--- config.mk ---
export PLATFORM = ihp-sg13g2
export DESIGN_NAME = mux_scan_sampler
export DESIGN_NICKNAME = d
export VERILOG_FILES = /design/src/rtl/mux_scan_pkg.sv /design/src/rtl/mux_scan_settle_ctr.sv /design/src/rtl/mux_scan_sampler.sv
export SDC_FILE = /design/constraint.sdc
export NUM_CORES = 1
export LEC_CHECK = 0
export ABC_AREA = 1
export BUFFER_PORTS_ARGS = -buffer_cell sg13g2_buf_1
export CAP_MARGIN = 20
export CORE_AREA = 25 25 88 91
export DETAILED_ROUTE_END_ITERATION = 16
export DIE_AREA = 0 0 113 116
export PLACE_DENSITY = 0.61
export SETUP_SLACK_MARGIN = 0.05
export SLEW_MARGIN = 15
export SYNTH_ARGS = -nofsm -noshare
export SYNTH_HDL_FRONTEND = slang
export SYNTH_SLANG_ARGS = --single-unit
--- constraint.sdc ---
create_clock -name clk -period 0.8 [get_ports clk]
set_clock_uncertainty 0.2 [all_clocks]
set_input_delay 0.08 -clock clk [delete_from_list [all_inputs] [get_ports clk]]
set_output_delay 0.08 -clock clk [all_outputs]
set_load 0.02 [all_outputs]
--- src/rtl/mux_scan_pkg.sv ---
// mux_scan_pkg -- shared types and sizes for the mux scan sampler.
//   state_t : scan FSM state encoding (2 bits)
//   SEL_W   : width of the downstream mux select
//   NUM_CH  : number of mux channels scanned per request
//   CNT_W   : width of the settle counter
package mux_scan_pkg;

    localparam int SEL_W  = 2;
    localparam int NUM_CH = 4;
    localparam int CNT_W  = 4;

    typedef enum logic [1:0] {
        IDLE   = 2'd0,
        SETTLE = 2'd1,
        SAMPLE = 2'd2,
        DONE   = 2'd3
    } state_t;

endpackage

--- src/rtl/mux_scan_settle_ctr.sv ---
// mux_scan_settle_ctr -- settle-time counter for the mux scan sampler.
//   clk, rst_n : clock, asynchronous active-low reset
//   load       : clear the count (a new settle period starts next clock)
//   en         : advance the count by one
//   tc         : count has reached SETTLE_CYCLES-1, i.e. this is the last
//                settle clock
module mux_scan_settle_ctr
    import mux_scan_pkg::*;
#(
    parameter int unsigned SETTLE_CYCLES = 1
) (
    input  logic clk,
    input  logic rst_n,
    input  logic load,
    input  logic en,
    output logic tc
);

    localparam logic [CNT_W-1:0] LAST = CNT_W'(SETTLE_CYCLES - 1);

    logic [CNT_W-1:0] cnt;

    // NOTE: sequential state uses non-blocking assignments so every register
    // samples values from before the edge, independent of statement order.
    always_ff @(posedge clk or negedge rst_n) begin
        if (!rst_n) begin
            cnt <= '0;
        end else if (load) begin
            cnt <= '0;
        end else if (en) begin
            cnt <= cnt + CNT_W'(1);
        end
    end

    assign tc = (cnt == LAST);

endmodule

--- src/rtl/mux_scan_sampler.sv ---
// mux_scan_sampler -- scans a downstream 4-to-1 mux one channel at a time,
// waiting SETTLE_CYCLES clocks after each select change before sampling,
// and presents the four samples as one word with a valid/ready handshake.
//   clk, rst_n : clock, asynchronous active-low reset
//   start      : request one scan (honoured in IDLE, or in DONE with ready)
//   sel        : select driven to the mux
//   mux_out    : mux output being sampled
//   word       : scan result, word[i] sampled with sel==i
//   valid      : word holds a completed scan (high exactly in DONE)
//   ready      : consumer accepts word
//   busy       : high in every state except IDLE
//   parity     : ^word, only when MUX_SCAN_PARITY_EN is defined
// Optional feature macro: MUX_SCAN_PARITY_EN.
module mux_scan_sampler
    import mux_scan_pkg::*;
#(
    parameter int unsigned SETTLE_CYCLES = 1   // legal range 1..15
) (
    input  logic              clk,
    input  logic              rst_n,
    input  logic              start,
    output logic [SEL_W-1:0]  sel,
    input  logic              mux_out,
    output logic [NUM_CH-1:0] word,
    output logic              valid,
    input  logic              ready,
    output logic              busy
`ifdef MUX_SCAN_PARITY_EN
    ,
    output logic              parity
`endif
);

    localparam logic [SEL_W-1:0] LAST_SEL = SEL_W'(NUM_CH - 1);

    state_t            state;
    logic              launch;
    logic              ctr_load;
    logic              ctr_en;
    logic              ctr_tc;
    logic [NUM_CH-1:0] word_nxt;

    // A scan begins from IDLE, or straight out of DONE when the consumer
    // accepts the word and asks for another one on the same edge.
    assign launch   = start && ((state == IDLE) || ((state == DONE) && ready));
    assign ctr_load = launch || ((state == SAMPLE) && (sel != LAST_SEL));
    assign ctr_en   = (state == SETTLE) && !ctr_tc;

    // NOTE: give every always_comb output a full default first; a path that
    // leaves it unassigned would infer a latch.
    always_comb begin
        word_nxt      = word;
        word_nxt[sel] = mux_out;
    end

    mux_scan_settle_ctr #(
        .SETTLE_CYCLES(SETTLE_CYCLES)
    ) u_settle_ctr (
        .clk  (clk),
        .rst_n(rst_n),
        .load (ctr_load),
        .en   (ctr_en),
        .tc   (ctr_tc)
    );

    always_ff @(posedge clk or negedge rst_n) begin
        if (!rst_n) begin
            state  <= IDLE;
            sel    <= '0;
            word   <= '0;
            valid  <= 1'b0;
            busy   <= 1'b0;
`ifdef MUX_SCAN_PARITY_EN
            parity <= 1'b0;
`endif
        end else begin
            case (state)
                IDLE: begin
                    // sel keeps its last value while idle
                    if (launch) begin
                        state <= SETTLE;
                        sel   <= '0;
                        busy  <= 1'b1;
                    end
                end
                SETTLE: begin
                    if (ctr_tc) begin
                        state <= SAMPLE;
                    end
                end
                SAMPLE: begin
                    // Unsampled bits keep the previous scan's values.
                    word   <= word_nxt;
`ifdef MUX_SCAN_PARITY_EN
                    parity <= ^word_nxt;
`endif
                    if (sel == LAST_SEL) begin
                        state <= DONE;
                        valid <= 1'b1;
                    end else begin
                        sel   <= sel + SEL_W'(1);
                        state <= SETTLE;
                    end
                end
                DONE: begin
                    if (ready) begin
                        valid <= 1'b0;
                        if (launch) begin
                            state <= SETTLE;
                            sel   <= '0;
                        end else begin
                            state <= IDLE;
                            busy  <= 1'b0;
                        end
                    end
                end
                default: begin
                    state <= IDLE;
                    busy  <= 1'b0;
                    valid <= 1'b0;
                end
            endcase
        end
    end

endmodule
==> impl_metrics.ini, run 1 <==
[timing]
setup_viol = 16
whs_ps = -80.0
setup_ws_ps = -201
drv_slew = 0
fmax_mhz = 999
period_needed_ps = 1000
drv_fanout = 0
rsz0062_at_grt = yes
hold_viol = 5
max-slew-margin-rel = 0.946
tightest_slew_ps = 135
finalSetupTns_ps = -2360
fin_crit_sh = 1.25

[final_layout]
drive_gt1_frac = 0.328
design_area_mm2 = 0.00188
final_cell_mix = 33 x buf_1, 10 x nand2_1, 9 x inv_1, 9 x buf_8, 8 x dfrbpq_2
final_common_cell = buf_1
diodes = 0
fill_cells = 243
area_growth_pct = 52.0
nets = 137
ff_latch_area_um2 = 700
multi_input_area_um2 = 524

[placed_design]
gp_congestion = 0.465
io_buffer_count = 12
dp_slack_ps = -182
dpl_cell_area_mm2 = 0.00151
dp_hpwl_um = 1850

[route]
num_vias = 652
via_per_inst = 4.98
ant_nets = 0
firstDrtPassIters = 4
drtIter0Drc = 30
avgRoutedWirePerCell_um = 19.2
drc = 0
drt_wl_total_um = 2510

[grt]
grt_first_pass_wirelength_um = 4140
grt_max_degree = 9
grt_overflow = 0
grt_usage = 0.0292
first_global_vias = 669
antenna_found_initial = 0

[pwr]
p_leak_uw = 0.146
ir_drop_v = 0.00948
p_per_area_mw_per_mm2 = 1560

[floorplan]
ios = 13
taps = 0
start_util = 0.309
dieArea_mm2 = 0.0131
core_mm2 = 0.00401
rows = 17
die_h_um = 116
die_x_um = 113

[logic_synthesis]
ys_seq_elements = 14
ys_seq_area_frac = 0.553
synth_top_area_cell = dfrbpq_1
yosys-top-cells-area = dfrbpq_1 55%, nand2_1 8.2%, nor2_1 7.0%, a21oi_1 5.1%, nand3_1 5.1%
synthCells = 79
yosysWarnings = 1
avgSynthCellArea_um2 = 15.7
netlist_area_mm2 = 0.00124
syn_nets = 84
synth_top_area_frac = 0.553
yosysUniqueCellTypes = 19

[worst_setup_path]
crit_required_ps = 670
critPathMaxFanout = 5
cp_cell_sequence = inv_4 -> nor2_2 -> nand2_1 -> nand3_1 -> buf_4 -> a21oi_1
worstSetupPathType = flip-flop to flip-flop
cpPeakStageDelay_ps = 230
cp.arrival_ps = 870
crit_path_end_kind = flip-flop
crit_path_top_delay_cell = dfrbpq_2
ff2ff_setup_slack_ps = -200
critPathLaunchType = flip-flop

[clocking]
cts_tree = done
cts_root_buf = buf_2
insertion_delay_ps = 180
path_clk_slew_ps = 80
hold_buffers = 1
ctsLongestPathBuffers = 2
cts_buffers = 3
h-tree-depth = 1
cts.sinks = 14

[status]
status = finished, violations left
failed_checks = hold timing, setup timing

[job]
maxCapViolCount = 0

[worst_hold_path]
hold_class = input port to flip-flop
-- cell usage after synthesis (all sizes together) --
cell type  instances
dfrbpq            14
a21o               1
nand3              7
nand3b             1
xor2               1
xnor2              2
nor2              14
nor2b              1
inv               11
a22oi              1
o21ai              2
nor3               1
nand4              1
a21oi              7
nand2             15
-- report_power, final --
| part | internal, uW | switching, uW |
|---|---|---|
| sequential | 1270 | 147 |
| clock | 89.5 | 142 |
| combinational | 746 | 539 |
| total | 2110 | 828 |
-- timing repair --
action,in CTS,in global routing
endpoints found under the hold margin,7,4
pin swaps,3,3
setup buffers,11,3
endpoints found under the setup margin,22,22
resized for setup,26,12
-- per-stage QoR --
stage               std cells   util  total power [uW]
floorplan                  79      -              1800
global placement          114  0.377              2120
detailed placement        114  0.377              2130
CTS                       130  0.457              2860
global route              131  0.470              3110
finish                    131  0.470              2940
-- registers in the layout (all words and copies together), names as in the netlist --
name,count
u_settle_ctr.cnt,4
word,4
sel,2
state,2
busy,1
valid,1
-- critical path, delay by kind of cell (launching register included) --
family	cells	cell delay, ps
buf+inv	2	150
flops	1	230
compound gates	1	30
simple gates	3	280
-- final cells by class --
| cell class | count | share of cell area |
|---|---|---|
| Multi-Input combinational cell | 54 | 0.278 |
| Inverter | 11 | 0.0356 |
| Clock buffer | 4 | 0.0183 |
| Timing Repair Buffer | 48 | 0.296 |
| Sequential cell | 14 | 0.372 |
-- layer usage --
metal   track usage  share of wire  routed length, um
Metal5            0              0                  0
Metal4            0          0.023                 57
Metal2       0.0777           0.57               1440
Metal3       0.0426           0.40               1020
-- path summary, 6_finish.rpt --
path | end | depth (start not counted) | from
min reg2reg | word[1]$_DFFE_PN0P_ | 2 | word[1]$_DFFE_PN0P_
max in group asynchronous | word[0]$_DFFE_PN0P_ | 2 | rst_n
max reg2reg | u_settle_ctr.cnt[3]$_DFFE_PN0P_ | 6 | state[1]$_DFFE_PN0P_
min | word[3]$_DFFE_PN0P_ | 3 | mux_out
min in group asynchronous | word[1]$_DFFE_PN0P_ | 2 | rst_n
max | u_settle_ctr.cnt[3]$_DFFE_PN0P_ | 6 | state[1]$_DFFE_PN0P_
-- cell families (layout without fill, tap and decap cells) --
kind of cell              count (synthesis)  after routing  share of synthesized area
and+or+nand+nor                          40             40                      0.272
DFF                                      14             14                      0.553
AOI/OAI and AO/OA                        11             11                     0.0849
buffers and inverters                    11             63                     0.0542
xor gates and xnor gates                  3              3                     0.0351
(Power assumes the default switching activity.)
==> run 2: changes to the inputs <==
--- a/config.mk
+++ b/config.mk
@@ -12,7 +12,8 @@
 export DETAILED_ROUTE_END_ITERATION = 16
 export DIE_AREA = 0 0 113 116
 export PLACE_DENSITY = 0.61
-export SETUP_SLACK_MARGIN = 0.05
+export REMOVE_ABC_BUFFERS = 1
+export SETUP_SLACK_MARGIN = 0.2
 export SLEW_MARGIN = 15
 export SYNTH_ARGS = -nofsm -noshare
 export SYNTH_HDL_FRONTEND = slang
==> run 2 against run 1 <==
Against the previous run:
- cell count fell by 3.1%
- combinational power fell by 4%
- fmax rose by 2.3%
- largest cell class unchanged
- critical path type unchanged
- the run still ends with hold timing, setup timing unresolved
- via count fell by 0.92%
- clock power fell by 7%
- final area fell by 3.5%
==> impl_metrics.ini, run 2 (synthesis results as in run 1) <==
[grt]
grt_overflow = 0
grt_max_degree = 8
grt_usage = 0.0291
first_global_vias = 688
antenna_found_initial = 0
grt_first_pass_wirelength_um = 4220

[timing]
whs_ps = -69.5
period_needed_ps = 979
rsz0062_at_grt = yes
fin_crit_sh = 1.22
drv_fanout = 0
setup_viol = 16
hold_viol = 6
tightest_slew_ps = 160
drv_slew = 0
fmax_mhz = 1020
setup_ws_ps = -179
max-slew-margin-rel = 0.936

[placed_design]
dpl_cell_area_mm2 = 0.00150
dp_hpwl_um = 1930
io_buffer_count = 12
gp_congestion = 0.467

[worst_setup_path]
crit_required_ps = 670
worstSetupPathType = flip-flop to flip-flop
crit_path_end_kind = flip-flop
reg2reg_to = u_settle_ctr.cnt[3]$_DFFE_PN0P_
startpoint = state[1]$_DFFE_PN0P_
cp.arrival_ps = 840
rr_worst_depth = 6
rr_startpoint = state[1]$_DFFE_PN0P_
critPathLaunchType = flip-flop
critPathMaxFanout = 5
ff2ff_setup_slack_ps = -180
cp-endpoint = u_settle_ctr.cnt[3]$_DFFE_PN0P_

[pwr]
switching_share = 0.290
p_total_uw = 2860
p_clk_frac = 0.075
p_leak_uw = 0.146
p_per_area_mw_per_mm2 = 1580
seqPwrFrac = 0.492
ir_drop_v = 0.0178
p_sw_uw = 830
p_comb_frac = 0.433
intPower_uw = 2030

[clocking]
cts_buffers = 3
cts_tree = done
ctsLongestPathBuffers = 2
cts_root_buf = buf_2
insertion_delay_ps = 180
path_clk_slew_ps = 80
cts.sinks = 14
h-tree-depth = 1

[final_layout]
utilization = 0.453
top_regs = u_settle_ctr.cnt (4), word (4)
final_common_cell = buf_1
final_cell_mix = 29 x buf_1, 10 x nand2_1, 10 x buf_2
drive_gt1_frac = 0.346
area_growth_pct = 46.7
diodes = 0
fill_cells = 258
nets = 134
design_area_mm2 = 0.00182

[status]
failed_checks = hold timing, setup timing
status = finished, violations left

[route]
num_vias = 646
firstDrtPassIters = 3
ant_nets = 0
drc = 0
via_per_inst = 5.09
avgRoutedWirePerCell_um = 19.8
drtIter0Drc = 61
drt_wl_total_um = 2510

[floorplan]
ios = 13
taps = 0
die_h_um = 116
start_util = 0.309
die_x_um = 113
core_mm2 = 0.00401
dieArea_mm2 = 0.0131
rows = 17

[job]
maxCapViolCount = 0

[worst_hold_path]
hold_class = input port to flip-flop
## run 2: cell count changes in the layout (fill, tap and decap cells not counted), sizes merged
cell / previous run / this run
buf: 51 / 48
dlygate4sd3: 1 / 0
## run 2: layer usage
layer	vias to the layer above	share of wire	track usage	wire length (um)
Metal1	361	-	-	-
Metal2	283	0.61	0.0788	1530
Metal5	-	0	0	0
Metal3	2	0.39	0.0414	971
Metal4	0	0.0032	0	8
## run 2: through the flow
step	std cells	TNS [ps]	worst slack [ps]	hold slack, ps
after floorplan	79	-1230	-161	-23.0
after CTS	126	-2180	-169	-79.5
final	127	-2180	-179	-69.5
after global routing	127	-3130	-241	-72.4
after detailed placement	114	-2250	-204	83.2
after global placement	114	-2120	-196	82.5
## run 2: how the worst min path moves through the flow
| stage | from | to | slack [ps] | depth (start not counted) |
|---|---|---|---|---|
| 2_1_floorplan | rst_n | busy$_DFFE_PN0P_ | -20 | 0 |
| 3_3_place_gp | word[0]$_DFFE_PN0P_ | word[0]$_DFFE_PN0P_ | 80 | 2 |
| 3_5_place_dp | word[0]$_DFFE_PN0P_ | word[0]$_DFFE_PN0P_ | 80 | 2 |
| 4_1_cts | mux_out | word[3]$_DFFE_PN0P_ | -80 | 3 |
| 5_1_grt | mux_out | word[0]$_DFFE_PN0P_ | -70 | 3 |
| 6_report | mux_out | word[3]$_DFFE_PN0P_ | -70 | 3 |
## run 2: power by group through the flow
stage | Sequential, uW | Combinational (uW) | Clock [uW]
6_report | 1410 | 1240 | 214
5_1_grt | 1430 | 1360 | 244
4_1_cts | 1400 | 1170 | 218
3_5_place_dp | 1360 | 767 | 0
3_3_place_gp | 1350 | 750 | 0
2_1_floorplan | 1450 | 326 | 0
## run 2: layout make-up
type,count,area [um^2],share of cell area
inverters,11,68.9,0.0379
repair buffers,45,499,0.274
multi-input cells,54,523,0.287
flip-flops and latches,14,700,0.385
clock buffers,3,27.2,0.0150
## run 2: worst max-delay path, stage by stage, from the launching register on
cell,delay (ps)
dfrbpq_2,230
inv_4,40
nor2_2,100
nand2_1,100
nand3_1,70
buf_4,110
a21oi_1,30
## run 2: what timing repair did
item | CTS | global route
resized for setup | 30 | 8
setup buffers | 9 | 1
endpoints found under the hold margin | 6 | 4
pin swaps | 4 | 4
gates cloned | 0 | 0
endpoints found under the setup margin | 22 | 22
==> run 3: changes to the inputs <==
--- a/config.mk
+++ b/config.mk
@@ -17,4 +17,5 @@
 export SLEW_MARGIN = 15
 export SYNTH_ARGS = -nofsm -noshare
 export SYNTH_HDL_FRONTEND = slang
+export SYNTH_HIERARCHICAL = 1
 export SYNTH_SLANG_ARGS = --single-unit
==> run 3 against run 2 <==
Against the previous run:
- the flow still finishes with violations (hold timing, setup timing)
- clock-buffer cell count unchanged
- flip-flop and latch count stayed put
- critical path type unchanged
- synthesized cell count did not move
- sequential power is 4% higher
- clock power rose by 4%
- register-to-register slack got worse by 340 ps
==> impl_metrics.ini, run 3 <==
[status]
status = finished, violations left
failed_checks = hold timing, setup timing

[final_layout]
diodes = 0
drive_gt1_frac = 0.375
design_area_mm2 = 0.00204
nets = 159
finalNonFillerCells = 152
final_common_cell = buf_1
final_cell_mix = 48 x buf_1, 14 x buf_2, 11 x nand2_1
top_regs = u_settle_ctr/cnt (4), word (4)
area_growth_pct = 63.6

[placed_design]
dp_hpwl_um = 1800
io_buffer_count = 12
gp_congestion = 0.475
dpl_cell_area_mm2 = 0.00157
dp.cells = 122
dp_slack_ps = -412

[grt]
first_global_vias = 735
grt_overflow = 0
grt_max_degree = 9
grt_first_pass_wirelength_um = 4690
antenna_found_initial = 0
grt_usage = 0.0327

[route]
firstDrtPassIters = 4
drt_wl_total_um = 3090
via_per_inst = 5.32
avgRoutedWirePerCell_um = 20.3
ant_nets = 0
num_vias = 808
drc = 0
drtIter0Drc = 37

[floorplan]
rows = 17
taps = 0
ios = 13
die_h_um = 116
start_util = 0.311
dieArea_mm2 = 0.0131
core_mm2 = 0.00401
die_x_um = 113

[clocking]
cts_buffers = 3
path_clk_slew_ps = 80
insertion_delay_ps = 180
h-tree-depth = 1
cts.sinks = 14
ctsLongestPathBuffers = 2
cts_root_buf = buf_2
cts_tree = done

[pwr]
seqPwrFrac = 0.443
switching_share = 0.299
p_sw_uw = 986
ir_drop_v = 0.00686
p_clk_frac = 0.068
p_leak_uw = 0.141
p_comb_frac = 0.490
intPower_uw = 2310
p_per_area_mw_per_mm2 = 1620

[logic_synthesis]
avgSynthCellArea_um2 = 15.8
synth_common_cells = 17 x nand2_1, 14 x dfrbpq_1, 8 x inv_1, 7 x o21ai_1
ys_seq_area_frac = 0.550
yosysWarnings = 4
synthCells = 79
synth_top_area_cell = dfrbpq_1
ys_seq_elements = 14
yosysUniqueCellTypes = 17
synth_flop_cell = dfrbpq_1
netlist_area_mm2 = 0.00125
synth_top_area_frac = 0.550
synth.most_common_cell = nand2_1
yosys-top-cells-area = dfrbpq_1 55%, nand2_1 9.9%, o21ai_1 5.1%, nand3_1 3.6%, inv_1 3.5%

[timing]
tightest_slew_ps = 170
fin_crit_sh = 1.65
period_needed_ps = 1320
finalSetupTns_ps = -5560
setup_ws_ps = -522
max-slew-margin-rel = 0.932
drv_fanout = 0
drv_slew = 0
hold_viol = 9
whs_ps = -63.9
rsz0062_at_grt = yes
fmax_mhz = 756
setup_viol = 16

[worst_hold_path]
hold_class = input port to flip-flop

[worst_setup_path]
cp_top_family = buffers and inverters
cpPeakStageDelay_ps = 230
crit_path_top_delay_cell = dfrbpq_2
critPathMaxFanout = 4
crit_path_end_kind = flip-flop
worstSetupPathType = flip-flop to flip-flop
cp.arrival_ps = 1190
cp_cell_sequence = nand2_2 -> nor2b_2 -> nand2_2 -> buf_2 -> buf_1 -> buf_1 -> buf_1 -> buf_1 -> buf_2 -> buf_8 -> nand2_2 -> a21oi_2
critPathLaunchType = flip-flop
cp_num_buf_inv = 7
crit_required_ps = 670
critPathMostFrequentCell = buf_1

[job]
maxCapViolCount = 0
-- run 3: cell types whose count changed after synthesis, moves of 3 or more --
cell and change:
a21oi_1 -4, nand2_1 +3, nor2_1 -7, o21ai_1 +5
-- run 3: timing repair --
item / CTS / global route
pin swaps: 11 / 8
hold endpoints to repair: 6 / 5
setup buffers: 25 / 2
setup endpoints to repair: 22 / 22
cloned: 0 / 0
resized for setup: 38 / 13
-- run 3: metrics by stage --
stage	utilization	total power, uW
global route	0.509	3480
floorplan	-	1950
global placement	0.391	2370
finish	0.509	3300
CTS	0.490	3160
detailed placement	0.391	2390
-- run 3: logic make-up after synthesis --
group                  Yosys count  synth area share
AND/OR/NAND/NOR                 43             0.303
flip-flops                      14             0.550
AO/OA/AOI/OAI                   13             0.103
buffers and inverters            9            0.0437
-- run 3: power by group through the flow --
stage / sequential (uW) / combinational (uW) / clock [uW]
detailed placement: 1410 / 985 / 0
finish: 1460 / 1610 / 223
CTS: 1430 / 1510 / 223
global route: 1480 / 1760 / 245
global placement: 1400 / 973 / 0
floorplan: 1540 / 417 / 0
-- run 3: worst paths after layout --
| path | from | endpoint | slack (ps) | depth (start not counted) |
|---|---|---|---|---|
| max | state[1]$_DFFE_PN0P_ | sel[1]$_DFFE_PN0P_ | -520 | 12 |
| min | mux_out | word[3]$_DFFE_PN0P_ | -60 | 3 |
| max reg2reg | state[1]$_DFFE_PN0P_ | sel[1]$_DFFE_PN0P_ | -520 | 12 |
| min reg2reg | word[3]$_DFFE_PN0P_ | word[3]$_DFFE_PN0P_ | 190 | 3 |
| max in group asynchronous | rst_n | sel[1]$_DFFE_PN0P_ | 350 | 2 |
| min in group asynchronous | rst_n | state[0]$_DFFE_PN0P_ | 0 | 2 |
-- run 3: area by class of cell --
class,instances,area (um^2)
Inverter,9,61.7
Fill cell,219,1970
Sequential cell,14,700
Clock buffer,3,27.2
Timing Repair Buffer,70,699
Multi-Input combinational cell,56,552
-- run 3: worst min-delay path, delay by kind of cell --
kind	cells	cell delay (ps)
compound gates	1	70
buf+inv	2	130
-- run 3: metal layers --
layer	GRT usage	part of all wire	routed length, um	vias to the layer above
Metal3	0.0358	0.33	1020	33
Metal1	-	-	-	415
Metal2	0.101	0.59	1840	360
Metal5	0	0	0	-
Metal4	0.000703	0.076	234	0
